## src/rtl/cnn_stream_pkg.sv

```systemverilog
// Shared definitions for the CNN pixel-stream blocks.
// Contents:
//   collect_state_t - collector FSM states (COLLECT, HOLD)
//   pixel_count()   - pixels in a square map of the given edge length
//   count_w()       - width of a counter that must reach pixel_count() itself
package cnn_stream_pkg;

  typedef enum logic {COLLECT, HOLD} collect_state_t;

  function automatic int pixel_count(input int width);
    return width * width;
  endfunction

  function automatic int count_w(input int width);
    return $clog2(width * width + 1);
  endfunction

endpackage

```

## src/rtl/feature_map_collector_pos_counter.sv

```systemverilog
// pixel_pos_counter: raster position counter for a map of Pixels pixels.
// Ports:
//   clk, res_n    clock, async active-low reset
//   advance       one pixel accepted this cycle
//   clear         map handed off; restart at position 0 (wins over advance)
//   count         pixels accepted so far in the current map
//   at_last_slot  next accepted pixel fills the final raster slot
module pixel_pos_counter #(
  parameter int Pixels = 16,
  parameter int CountW = 5
) (
  input  logic              clk,
  input  logic              res_n,
  input  logic              advance,
  input  logic              clear,
  output logic [CountW-1:0] count,
  output logic              at_last_slot
);

  always_ff @(posedge clk or negedge res_n) begin
    if (!res_n)       count <= '0;
    else if (clear)   count <= '0;
    else if (advance) count <= count + CountW'(1);
  end

  assign at_last_slot = (count == CountW'(Pixels - 1));

endmodule

```

## src/rtl/feature_map_collector.sv

```systemverilog
// feature_map_collector: reassembles a raster pixel stream into one
// ImageWidth x ImageWidth feature map and presents it as a parallel word.
// Ports:
//   clk, res_n                      clock, async active-low reset
//   in_valid/in_ready/in_data       upstream pixel handshake
//   in_last                         pixel ends the map (only on accept)
//   frame_valid/frame_ready         downstream map handshake
//   frame_data                      pixel k at [k*BitSize +: BitSize]
//   frame_count                     real pixels in the presented map
//   short_err                       presented map was cut short by in_last
module feature_map_collector
  import cnn_stream_pkg::*;
#(
  parameter int BitSize    = 32,
  parameter int ImageWidth = 4
) (
  input  logic                                       clk,
  input  logic                                       res_n,
  input  logic                                       in_valid,
  input  logic [BitSize-1:0]                         in_data,
  input  logic                                       in_last,
  output logic                                       in_ready,
  output logic                                       frame_valid,
  input  logic                                       frame_ready,
  output logic [pixel_count(ImageWidth)*BitSize-1:0] frame_data,
  output logic [count_w(ImageWidth)-1:0]             frame_count,
  output logic                                       short_err
);

  localparam int PixelCount = pixel_count(ImageWidth);
  localparam int CountW     = count_w(ImageWidth);

  collect_state_t    state, state_nxt;
  logic [CountW-1:0] count;
  logic              at_last_slot;
  logic              accept, map_done, handoff;

  assign accept   = in_valid && in_ready;
  assign map_done = accept && (at_last_slot || in_last);
  assign handoff  = frame_valid && frame_ready;

  pixel_pos_counter #(
    .Pixels (PixelCount),
    .CountW (CountW)
  ) u_pos (
    .clk          (clk),
    .res_n        (res_n),
    .advance      (accept),
    .clear        (handoff),
    .count        (count),
    .at_last_slot (at_last_slot)
  );

  always_ff @(posedge clk or negedge res_n) begin
    if (!res_n) state <= COLLECT;
    else        state <= state_nxt;
  end

  always_comb begin
    state_nxt   = state;
    in_ready    = 1'b0;
    frame_valid = 1'b0;
    case (state)
      COLLECT: begin
        in_ready = 1'b1;
        if (map_done) state_nxt = HOLD;
      end
      HOLD: begin
        frame_valid = 1'b1;
        if (frame_ready) state_nxt = COLLECT;
      end
    endcase
  end

  // map_done implies in_last or a full map, so "short" is simply "not full".
  always_ff @(posedge clk or negedge res_n) begin
    if (!res_n)        short_err <= 1'b0;
    else if (map_done) short_err <= !at_last_slot;
    else if (handoff)  short_err <= 1'b0;
  end

  // One storage slot per raster position. Slots at or beyond count are
  // masked to zero on output, so leftovers from an earlier, longer map
  // never show up and no clearing pass is required.
  for (genvar k = 0; k < PixelCount; k++) begin : g_px
    logic [BitSize-1:0] px;

    always_ff @(posedge clk or negedge res_n) begin
      if (!res_n)                                   px <= '0;
      else if (accept && (count == CountW'(k)))     px <= in_data;
    end

    assign frame_data[k*BitSize +: BitSize] = (count > CountW'(k)) ? px : '0;
  end

  assign frame_count = frame_valid ? count : '0;

endmodule
```

## config.mk

```make
export PLATFORM = ihp-sg13g2
export DESIGN_NAME = feature_map_collector
export DESIGN_NICKNAME = d
export VERILOG_FILES = /design/src/rtl/cnn_stream_pkg.sv /design/src/rtl/feature_map_collector_pos_counter.sv /design/src/rtl/feature_map_collector.sv
export SDC_FILE = /design/constraint.sdc
export NUM_CORES = 1
export LEC_CHECK = 0
export CAP_MARGIN = 20
export CORE_ASPECT_RATIO = 0.9
export CORE_MARGIN = 22
export CORE_UTILIZATION = 40
export CTS_CLUSTER_DIAMETER = 120
export DETAILED_ROUTE_END_ITERATION = 16
export DONT_BUFFER_PORTS = 1
export GPL_TIMING_DRIVEN = 0
export SLEW_MARGIN = 25
export SYNTH_ARGS = -nofsm -noshare
export SYNTH_HDL_FRONTEND = slang
export SYNTH_HIERARCHICAL = 1
export SYNTH_SLANG_ARGS = --single-unit
```

## constraint.sdc

```tcl
create_clock -name clk -period 1.3 [get_ports clk]
set_input_delay 0.13 -clock clk [delete_from_list [all_inputs] [get_ports clk]]
set_output_delay 0.13 -clock clk [all_outputs]
set_load 0.05 [all_outputs]
```

# Word level (Yosys, flattened, before mapping)

Index checks and enable logic that the tools add are counted.

Register bits: 519
Bits of input ports: 37
Output and inout bits: 520
Logic and storage cells: 102

Add/subtract/negate cells: 1
Order comparisons: 16
Eq/ne operators: 15
Mux-type cells: 26
Bitwise gates (word level): 1
Reductions and logical operators: 24

Operators with widths:

| operator                                                       | number |
|---|---|
| two-way mux 32 bit                                             | 16 |
| == test 5 x 4 -> 1 bit (second input constant)                 | 8 |
| greater-than comparator 5 x 4 -> 1 bit (second input constant) | 8 |
| == test 5 x 3 -> 1 bit (second input constant)                 | 4 |
| greater-than comparator 5 x 3 -> 1 bit (second input constant) | 4 |
| logical AND 1 bit                                              | 19 |
| two-way mux 5 bit                                              | 3 |
| == test 5 x 2 -> 1 bit (second input constant)                 | 2 |
| greater-than comparator 5 x 1 -> 1 bit (second input constant) | 2 |
| greater-than comparator 5 x 2 -> 1 bit (second input constant) | 2 |
| two-way mux 1 bit                                              | 6 |
| adder 5 x 1 -> 5 bit (second input constant)                   | 1 |
| == test 5 x 1 -> 1 bit (second input constant)                 | 1 |
| zero test 5 bit                                                | 1 |
| nonzero test 2 bit                                             | 2 |
| one-hot mux 1 bit (2 select lines)                             | 1 |
| zero test 1 bit                                                | 1 |
| logical OR 1 bit                                               | 1 |
| NOT 1 bit                                                      | 1 |

# Logic depth before layout (Yosys ltp)

Gate-level depths: netlist of the first run.

Word-level depth: 5
Depth in mapped cells: 8
Mapped depth without buffers: 5

# Cells and area by module

The synthesis of the first run kept the hierarchy.

By module, submodules not included:

| module                | instances | cells each | area an instance (sq um) | seq. area each (sq um) |
|---|---|---|---|---|
| feature_map_collector | 1         | 1812       | 43291.5                  | 25180.2 |
| pixel_pos_counter     | 1         | 22         | 413.7                    | 244.9 |

# Worst setup path after synthesis of the first run

OpenSTA, ideal clock, no wires.

Kind: register to output
Start: register u_pos.count[0]
End: output port frame_data[449]
Data arrival time: 1.137 ns
Data required time: 1.170 ns
Setup slack: 0.033 ns
Stages on the path, launching flop included: 8
Buffers on the path: 4
Cells stage by stage: dfrbpq_1 > buf_8 > buf_4 > nand4_1 > nor2b_1 > buf_2 > buf_4 > nor2b_1

Word-level cells in the longest chain between the ends: 2

RTL lines:

| what                                   | RTL line                                | text |
|---|---|---|
| start: declaration                     | feature_map_collector_pos_counter.sv:16 | `output logic [CountW-1:0] count,` |
| start signal: assignment               | feature_map_collector_pos_counter.sv:23 | `else if (advance) count <= count + CountW'(1);` |
| greater-than comparator 5 x 4 -> 1 bit | feature_map_collector.sv:93             | `assign frame_data[k*BitSize +: BitSize] = (count > CountW'(k)) ? px : '0;` |
| two-way mux 32 bit                     | feature_map_collector.sv:93             |  |
| end: declaration                       | feature_map_collector.sv:25             | `output logic [pixel_count(ImageWidth)*BitSize-1:0] frame_data,` |

No other way between the ends.

# Worst setup path in the final report of the first run

Start: register u_pos.count[4]
End: output port frame_data[68]

Word-level cells in the longest chain between the ends: 2

RTL lines:

| what                                   | RTL line |
|---|---|
| greater-than comparator 5 x 2 -> 1 bit | feature_map_collector.sv:93 |
| two-way mux 32 bit                     | feature_map_collector.sv:93 |

No other way between the ends.

==> impl_metrics.ini, run 1 <==
[route]
drt_pre_antenna_iters = 4
antenna_violating_nets_post_route = 0
postRouteWirelength_um = 124000
drc_violations_left = 0
drt_iter0_markers = 795
vias_per_cell = 6.87
routed-via-count = 14900
detail_route.wl_per_cell_um = 57.3

[cells_and_area]
diodes = 0
instances_no_fill = 2162
count_of_nets_after_finishing = 2184
final_core_util_pct = 51.4
area_grow_syn2layout_pct = 26.8
post_route_cells_drive_above_1_share_pct = 38.9

[sta]
period_needed_ns = 1.60
fin_skew_ns = 0.0236
timing_max_transition_violations_final = 0
slew_of_the_pin_with_the_lowest_slew_margin_ns = 1.20
max-slew-margin-rel_pct = 52.2
max_freq_mhz = 625
timing.final.hold_violations = 0
final.period_utilization_pct = 123
worst_slack_ns = -0.299
rsz0062_at_grt = true
setup_viol = 925
fanout_violations = 4

[placed_design]
place_congestion = 0.612
placed_cells = 1968
detailedPlace.worstSlack_ns = -0.997
port-buffer-count = 0
post-dp-hpwl_um = 92000

[worst_setup_path]
worst_ep_required_time_ns = 1.17
ff2ff_setup_slack_ns = -0.29
crit_path_max_incr_delay_ns = 0.20
regToRegStartpoint = u_pos/count[0]
cp_max_fo = 8
path_cells = buf_16 -> buf_16 -> nor3_2 -> buf_8 -> o21ai_1 -> buf_8 -> buf_8 -> buf_16 -> and2_2
critical-path-top-delay-family = buffers and inverters
timing.setup.critical_path_class = flop to output pin
critPathSlowestCell = dfrbpq_2
timing.critical_path.from_type = flop
worstRegToRegCells = 9
critical_path.n_buffers_inverters = 6
critical_path.reg2reg.endpoint = g_px[13].px[8]
crit_path_end_kind = output pin
worstPathArrival_ns = 1.47

[run]
max-cap-violations = 0

[synth]
postSynthRegisterBits = 519
yosysUniqueCellTypes = 31
synth.yosys.warnings = 4
synth_area_leader_cell = dfrbpq_1
synth_nets = 1871
synth.top_cells.by_area = dfrbpq_1 (58%), mux2_1 (21%), nor2b_1 (6.7%), and2_1 (4.1%), buf_8 (3.5%)
sequential_cell_area_fraction_in_the_yosys_report_pct = 58.2
synthesis.instances = 1834
synth_area_um2 = 43700
synth_top_area_share_pct = 58.2
avg_synthesized_cell_area_um2 = 23.8

[grt]
grt_overflow = 0
grt_max_degree = 520
gr-usage-all-layers_pct = 11.2
grt_antenna_before_repair = 0
grt_first_pass_wirelength_um = 165000
first_global_vias = 16000

[worst_hold_path]
hold_path.class = input port to flop
worstHoldStart = in_data[16]
hold_path_end = g_px[2].px[16]
number_of_cells_on_the_worst_hold_path = 2

[die]
die_width_um = 392
num_tap_cells = 0
floorplan.rows = 82
starting_utilization_of_the_core_area_pct = 40.5
fp.dieH_um = 358
coreArea_um2 = 108000
total_die_area_um2 = 140000
pin_count = 557

[pwr]
power-per-cell-area_nw_per_um2 = 1210
static-leakage-power_nw = 3890
power.ir.vdd_worst_uv = 21100

[clocking]
clockRootBuffer = buf_16
ctsLongestPathBuffers = 3
cts_htree_levels = 4
cts_tree = done
clock_latency_ns = 0.35
cts_buffers = 83
clkSinkCount = 519
cts.reportedPaths.clkPinSlew_ns = 0.03

[outcome]
violations_in_the_final_reports = max-fanout violations, negative setup slack
status = finished, violations left
state kept, by name, summed over array words and instances (netlist names):
| signal | count |
|---|---|
| g_px.px | 512 |
| u_pos/count | 5 |
| short_err | 1 |
| state | 1 |
where the power goes:
group          total, mW  internal, mW  switching (mW)
clock network       16.2          11.0            5.23
logic               19.5          9.84            9.70
registers           31.0          29.1            1.91
total               66.8          49.9            16.8
worst register-to-register path, stage by stage (launching register included):
cell	delay (ns)
dfrbpq_2	0.24
buf_2	0.11
buf_8	0.08
nand3b_1	0.10
buf_4	0.13
nor3_2	0.12
buf_8	0.13
buf_8	0.09
buf_1	0.24
mux2_1	0.23
repair_timing:
item / in CTS / in global routing
resized for setup: 747 / 135
hold buffers: 3 / 1
gates cloned: 0 / 0
hold endpoints to repair: 6 / 26
setup buffers: 53 / 43
pin swaps: 87 / 20
setup endpoints to repair: 1022 / 1211
worst max-delay path by stage:
stage	from	endpoint	slack (ns)	cells past startpoint
5_1_grt	u_pos/count[4]	frame_data[87]	-0.43	9
3_5_place_dp	u_pos/count[4]	frame_data[428]	-1.0	9
3_3_place_gp	u_pos/count[4]	frame_data[428]	-0.31	6
6_report	u_pos/count[4]	frame_data[68]	-0.30	9
4_1_cts	u_pos/count[2]	frame_data[87]	-0.39	9
2_1_floorplan	u_pos/count[0]	frame_data[449]	0.03	7
synth_stat cells:
master    instances
nor3_2            7
buf_4            36
buf_1            71
a22oi_1           1
and2_1          197
inv_2             1
inv_1             5
or2_1             3
dfrbpq_1        519
nand2_1           5
nand4_1           3
o21ai_1           5
buf_8            65
nand2b_1          5
a21o_1            2
nand2_2           1
or3_1             2
nand2b_2          2
nor4_2            9
nor2_1            9
buf_16           14
buf_2            23
nand3_1           2
and3_2            1
xnor2_1           1
xor2_1            3
mux2_1          512
nand3b_1          2
nor2b_1         321
nor3_1            1
a21oi_1           6
routing by layer:
layer / global-route usage [%] / wire [um] / vias to the layer above
Metal3: 20.1 / 61800 / 232
Metal4: 0.0812 / 1710 / 2
Metal2: 24.9 / 60400 / 7510
Metal5: 0 / 9 / -
Metal1: - / - / 7117
area by class of cell:
cell class | count | area (um2)
Clock buffer | 99 | 4470
Timing Repair Buffer | 235 | 4630
Clock inverter | 1 | 5.44
Fill cell | 5425 | 52500
Sequential cell | 519 | 25400
Inverter | 6 | 39.9
Multi-Input combinational cell | 1100 | 16300
Buffer | 202 | 4570
logic make-up (layout without fill, tap and decap cells):
| logic type | Yosys count | count (layout) | synth area share [%] |
|---|---|---|---|
| xor gates and xnor gates | 4 | 4 | 0.133 |
| buffers and inverters | 215 | 543 | 7.89 |
| AOI/OAI and AO/OA | 14 | 14 | 0.311 |
| DFF | 519 | 519 | 58.2 |
| muxes | 512 | 512 | 21.3 |
| and+or+nand+nor | 570 | 570 | 12.2 |
layout by cell type, fill, tap and decap left out, drive strengths merged, types with 6 or more instances in the layout:
| master | Yosys | layout |
|---|---|---|
| mux2 | 512 | 512 |
| and2 | 197 | 197 |
| nand2 | 6 | 6 |
| nor2 | 9 | 9 |
| nor4 | 9 | 9 |
| nor3 | 8 | 8 |
| dfrbpq | 519 | 519 |
| buf | 209 | 532 |
| inv | 6 | 7 |
| nand2b | 7 | 7 |
| nor2b | 321 | 321 |
| a21oi | 6 | 6 |
per-stage QoR:
step           hold slack [ns]  TNS, ns  cell area, um2  total power [mW]
2_1_floorplan            0.227        0           43700              42.0
3_3_place_gp             0.269   -85.78           43700              44.8
3_5_place_dp             0.267  -412.75           44700              45.4
4_1_cts                 0.0477  -229.08           53900              65.4
5_1_grt                0.00290  -298.13           55400              68.6
6_report                 0.111  -182.93           55400              66.8
(Power assumes the default switching activity.)
==> inputs of run 2 (changes only) <==
Settings changed: CORE_UTILIZATION 40 to 60, PLACE_DENSITY from default to 0.8.
==> impl_metrics.ini, run 2 (synthesis gave the netlist of run 1 again) <==
[pwr]
p_comb_share_pct = 30.7
power-per-cell-area_nw_per_um2 = 1170
power.ir.vdd_worst_uv = 19500
swShare_pct = 25.5
internal-power_mw = 51.0
static-leakage-power_nw = 1630
seqPwrFrac_pct = 45.7
power_switching_mw = 17.5
clockPowerShare_pct = 23.5

[sta]
timing.final.hold_violations = 13
final.period_utilization_pct = 128
slew_of_the_pin_with_the_lowest_slew_margin_ns = 0.550
max_freq_mhz = 600
rsz0062_at_grt = true
fanout_violations = 3
setup_viol = 985
worst_slack_ns = -0.367
period_needed_ns = 1.67
totalNegativeSetupSlack_ns = -198.96
fin_skew_ns = 0.00924
timing_max_transition_violations_final = 0
max-slew-margin-rel_pct = 78.1
fin_worst_hold_slack_ns = -0.0729

[clocking]
clock_latency_ns = 0.33
clockRootBuffer = buf_16
cts_tree = done
cts_buffers = 82
cts_htree_levels = 4
ctsLongestPathBuffers = 3
clkSinkCount = 519
cts.reportedPaths.clkPinSlew_ns = 0.03

[grt]
gr-usage-all-layers_pct = 14.9
metal4_usage_pct = 0.740
grt_antenna_before_repair = 0
grt_first_pass_wirelength_um = 159000
grt.metal2_usage_pct = 35.3
first_global_vias = 16200
grt_busiest_layer = Metal2
grt_overflow = 0
grt_max_degree = 520
grt_util_metal3_pct = 24.7

[worst_setup_path]
critical_path.n_buffers_inverters = 11
crit_path_end_kind = flop
timing.critical_path.from_type = flop
critPathSlowestCell = dfrbpq_2
worst_ep_required_time_ns = 1.50
critical-path-top-delay-family = buffers and inverters
path_common_cell = buf_16
cp_max_fo = 8
worstPathArrival_ns = 1.87
timing.setup.critical_path_class = flop to flop
path_cells = buf_16 -> buf_16 -> buf_1 -> nand2_2 -> buf_1 -> buf_2 -> buf_8 -> nor4_2 -> buf_8 -> buf_16 -> buf_16 -> buf_16 -> buf_16 -> mux2_1
crit_path_max_incr_delay_ns = 0.24

[cells_and_area]
layout_top_registers = g_px.px (512), u_pos/count (5)
final_core_util_pct = 81.6
layout_commonest_cell = dfrbpq_1
diodes = 0
post_route_cells_drive_above_1_share_pct = 42.6
regMostFlops = g_px.px
commonest_non_fill_non_tap_cells_in_the_layout = dfrbpq_1 (513), mux2_1 (512), nor2b_2 (312)
instances_no_fill = 2233
number_of_flip_flops_in_the_largest_register = 512
area_grow_syn2layout_pct = 34.4
count_of_nets_after_finishing = 2256

[route]
route.layer.metal2.wl_um = 64000
detail_route.wl_per_cell_um = 56.3
metal3_length_um = 56700
drt_pre_antenna_iters = 5
vias_per_cell = 7.32
drt_iter0_markers = 1513
drc_violations_left = 0
antenna_violating_nets_post_route = 0
postRouteWirelength_um = 126000
wl_metal4_um = 4910
routed-via-count = 16300

[die]
num_tap_cells = 0
die_width_um = 328
pin_count = 557
floorplan.rows = 67
starting_utilization_of_the_core_area_pct = 60.7
coreArea_um2 = 72000
fp.dieH_um = 300
total_die_area_um2 = 98600

[run]
max-cap-violations = 0

[placed_design]
place_congestion = 0.614
placed_cells = 1969
port-buffer-count = 0
detailedPlace.worstSlack_ns = -0.742
post-dp-hpwl_um = 83600

[outcome]
violations_in_the_final_reports = negative hold slack, max-fanout violations, negative setup slack
status = finished, violations left

[worst_hold_path]
hold_path.class = input port to async pin
run 2: changes by cell type in the layout (fill, tap and decap cells not counted), moves of 7 or more:
cell | previous run | this run
buf_8 | 140 | 126
and2_1 | 55 | 19
nor2b_2 | 305 | 312
buf_16 | 193 | 270
nor2b_1 | 16 | 9
and2_2 | 142 | 178
run 2: final cells by class:
class	count	area (um2)
Buffer	186	4520
Clock buffer	97	4400
Clock inverter	1	5.44
Fill cell	1965	13200
Inverter	6	43.5
Multi-Input combinational cell	1100	16300
Sequential cell	519	25400
Timing Repair Buffer	324	7970
run 2: worst paths after layout:
path	startpoint	endpoint	slack (ns)	cells past startpoint
max in group asynchronous	res_n	g_px[15].px[28]	0.60	1
worst min-delay path	res_n	g_px[14].px[12]	-0.07	0
worst max-delay path	u_pos/count[1]	g_px[6].px[17]	-0.37	14
worst min register to register	g_px[3].px[0]	g_px[3].px[0]	0.31	1
worst max register to register	u_pos/count[1]	g_px[6].px[17]	-0.37	14
min in group clk	in_data[23]	g_px[2].px[23]	0.11	2
run 2: repair_timing:
item                                    in CTS  in global routing
endpoints found under the hold margin        3                  6
cloned                                       0                  1
setup buffers                               65                121
endpoints found under the setup margin    1005               1168
hold buffers                                 2                  2
resized for setup                          854                301
pin swaps                                   73                 21
run 2: metal layers:
layer	vias to the layer above	share of wire, %
Metal1	7264	-
Metal4	12	3.9
Metal3	554	45
Metal5	-	0.064
Metal2	8510	51
run 2: metrics by stage:
step	cell area (um2)	power, mW
floorplan	43700	42.0
global placement	43700	44.4
detailed placement	44700	45.2
CTS	54900	65.8
global route	58700	69.9
finish	58700	68.5
run 2: power by group through the flow:
stage	Combinational (mW)	Clock, mW	Sequential, mW
floorplan	11.7	0	30.3
global placement	13.5	0	30.9
detailed placement	14.2	0	31.0
CTS	19.0	15.8	31.0
global route	21.7	16.5	31.6
finish	21.1	16.1	31.3
run 2: worst register-to-register path, stage by stage, from the launching register on:
cell	delay, ns
dfrbpq_2	0.24
buf_16	0.10
buf_16	0.07
buf_1	0.08
nand2_2	0.08
buf_1	0.10
buf_2	0.09
buf_8	0.08
nor4_2	0.14
buf_8	0.13
buf_16	0.08
buf_16	0.07
buf_16	0.07
buf_16	0.07
mux2_1	0.16
==> inputs of run 3 (changes only) <==
==> constraint.sdc (replaced) <==
create_clock -name clk -period 1.3 [get_ports clk]
set_input_delay 0.13 -clock clk [delete_from_list [all_inputs] [get_ports clk]]
set_output_delay 0.13 -clock clk [all_outputs]
set_load 0.01 [all_outputs]
==> impl_metrics.ini, run 3 (synthesis gave the netlist of run 1 again) <==
[clocking]
clockRootBuffer = buf_16
cts_buffers = 82
clkSinkCount = 519
cts_tree = done
ctsLongestPathBuffers = 3
clock_latency_ns = 0.33
cts.reportedPaths.clkPinSlew_ns = 0.03
cts_htree_levels = 4

[route]
drt_iter0_markers = 1543
drc_violations_left = 0
detail_route.wl_per_cell_um = 55.5
drt_pre_antenna_iters = 5
antenna_violating_nets_post_route = 0
routed-via-count = 16300
vias_per_cell = 7.31
postRouteWirelength_um = 124000

[die]
coreArea_um2 = 72000
total_die_area_um2 = 98600
pin_count = 557
num_tap_cells = 0
fp.dieH_um = 300
floorplan.rows = 67
starting_utilization_of_the_core_area_pct = 60.7
die_width_um = 328

[placed_design]
placed_cells = 1969
detailedPlace.worstSlack_ns = -0.507
place_congestion = 0.614
post-dp-hpwl_um = 83600
port-buffer-count = 0
placedInstanceArea_um2 = 44700

[cells_and_area]
instances_no_fill = 2225
layout.filler_cells = 2014
post_route_cells_drive_above_1_share_pct = 43.3
layout_top_registers = g_px.px (512), u_pos/count (5)
multiInputGateArea_um2 = 16300
number_of_flip_flops_in_the_largest_register = 512
seq_area_um2 = 25400
layout_commonest_cell = dfrbpq_1
regMostFlops = g_px.px
area_grow_syn2layout_pct = 33.9
commonest_non_fill_non_tap_cells_in_the_layout = dfrbpq_1 (513), mux2_1 (512), nor2b_2 (311)
count_of_nets_after_finishing = 2248
fin_area_um2 = 58500
diodes = 0

[worst_setup_path]
worstPathArrival_ns = 1.86
critPathSlowestCell = dfrbpq_2
cp_max_fo = 8
path_cells = buf_16 -> buf_16 -> buf_2 -> nand3b_1 -> buf_8 -> buf_4 -> buf_8 -> nor3_2 -> buf_8 -> buf_16 -> buf_16 -> buf_16 -> mux2_1
regToRegStartpoint = u_pos/count[4]
worstRegToRegCells = 13
crit_path_end_kind = flop
critical_path.reg2reg.endpoint = g_px[13].px[23]
timing.setup.critical_path_class = flop to flop
crit_path_max_incr_delay_ns = 0.22
worst_ep_required_time_ns = 1.50
timing.critical_path.from_type = flop
path_common_cell = buf_16
ff2ff_setup_slack_ns = -0.35

[grt]
grt_antenna_before_repair = 0
grt_max_degree = 520
grt_overflow = 0
first_global_vias = 16700
grt_first_pass_wirelength_um = 167000
gr-usage-all-layers_pct = 15.7

[sta]
slew_of_the_pin_with_the_lowest_slew_margin_ns = 0.941
fanout_violations = 1
fin_skew_ns = 0.00927
timing.final.hold_violations = 6
timing_max_transition_violations_final = 0
worst_slack_ns = -0.351
final.period_utilization_pct = 127
max_freq_mhz = 606
rsz0062_at_grt = true
period_needed_ns = 1.65
fin_worst_hold_slack_ns = -0.0438
max-slew-margin-rel_pct = 62.5
setup_viol = 998
totalNegativeSetupSlack_ns = -178.88

[worst_hold_path]
hold_path.class = input port to async pin

[outcome]
violations_in_the_final_reports = negative hold slack, max-fanout violations, negative setup slack
status = finished, violations left

[pwr]
power-per-cell-area_nw_per_um2 = 1100
totalPowerFinal_mw = 64.5
static-leakage-power_nw = 1640
power.ir.vdd_worst_uv = 15600

[run]
max-cap-violations = 0
## run 3: worst max path at each step
stage                   startpoint               to  slack [ns]
detailed placement  u_pos/count[4]  frame_data[270]       -0.51
finish              u_pos/count[4]  g_px[13].px[23]       -0.35
CTS                 u_pos/count[2]   frame_data[88]       -0.24
floorplan           u_pos/count[4]   g_px[0].px[10]        0.14
global placement    u_pos/count[0]  frame_data[337]       -0.02
global route        u_pos/count[4]  g_px[13].px[23]       -0.40
## run 3: report_power, final
part	total [mW]	internal, mW	switching [mW]
Sequential	31.3	29.1	2.18
Clock	16.0	10.8	5.19
Combinational	17.2	11.1	6.15
Total	64.5	51.0	13.5
## run 3: area by class of cell
| type | count | area share (%) |
|---|---|---|
| Timing Repair Buffer | 316 | 13.4 |
| Inverter | 6 | 0.0682 |
| Clock buffer | 97 | 7.52 |
| Sequential cell | 519 | 43.5 |
| Clock inverter | 1 | 0.00930 |
| Multi-Input combinational cell | 1100 | 27.9 |
| Buffer | 186 | 7.69 |
## run 3: per-layer routing
metal   track usage [%]  vias to the layer above  wire, um
Metal5                0                        -        45
Metal4             1.01                        6      5260
Metal3             25.5                      601     56100
Metal2             37.9                     8382     62100
Metal1                -                     7273         -
## run 3: per-stage QoR
| stage | hold WS (ns) | util, % |
|---|---|---|
| global placement | 0.265 | 60.7 |
| CTS | 0.00130 | 80.3 |
| detailed placement | 0.262 | 62.1 |
| finish | -0.0438 | 81.3 |
| floorplan | 0.227 | - |
| global route | 0.0339 | 81.3 |
## run 3: critical path: cells and delay by family, from the launching register on
kind	cells	cell delay, ns
and+or+nand+nor	2	0.27
muxes	1	0.16
DFF	1	0.22
buffers and inverters	10	0.88
## run 3: repair_timing
| item | CTS | global route |
|---|---|---|
| setup buffers | 146 | 39 |
| resized for setup | 1107 | 54 |
| pin swaps | 65 | 14 |
| endpoints found under the hold margin | 3 | 0 |
| endpoints found under the setup margin | 992 | 1001 |
| hold buffers | 2 | 0 |
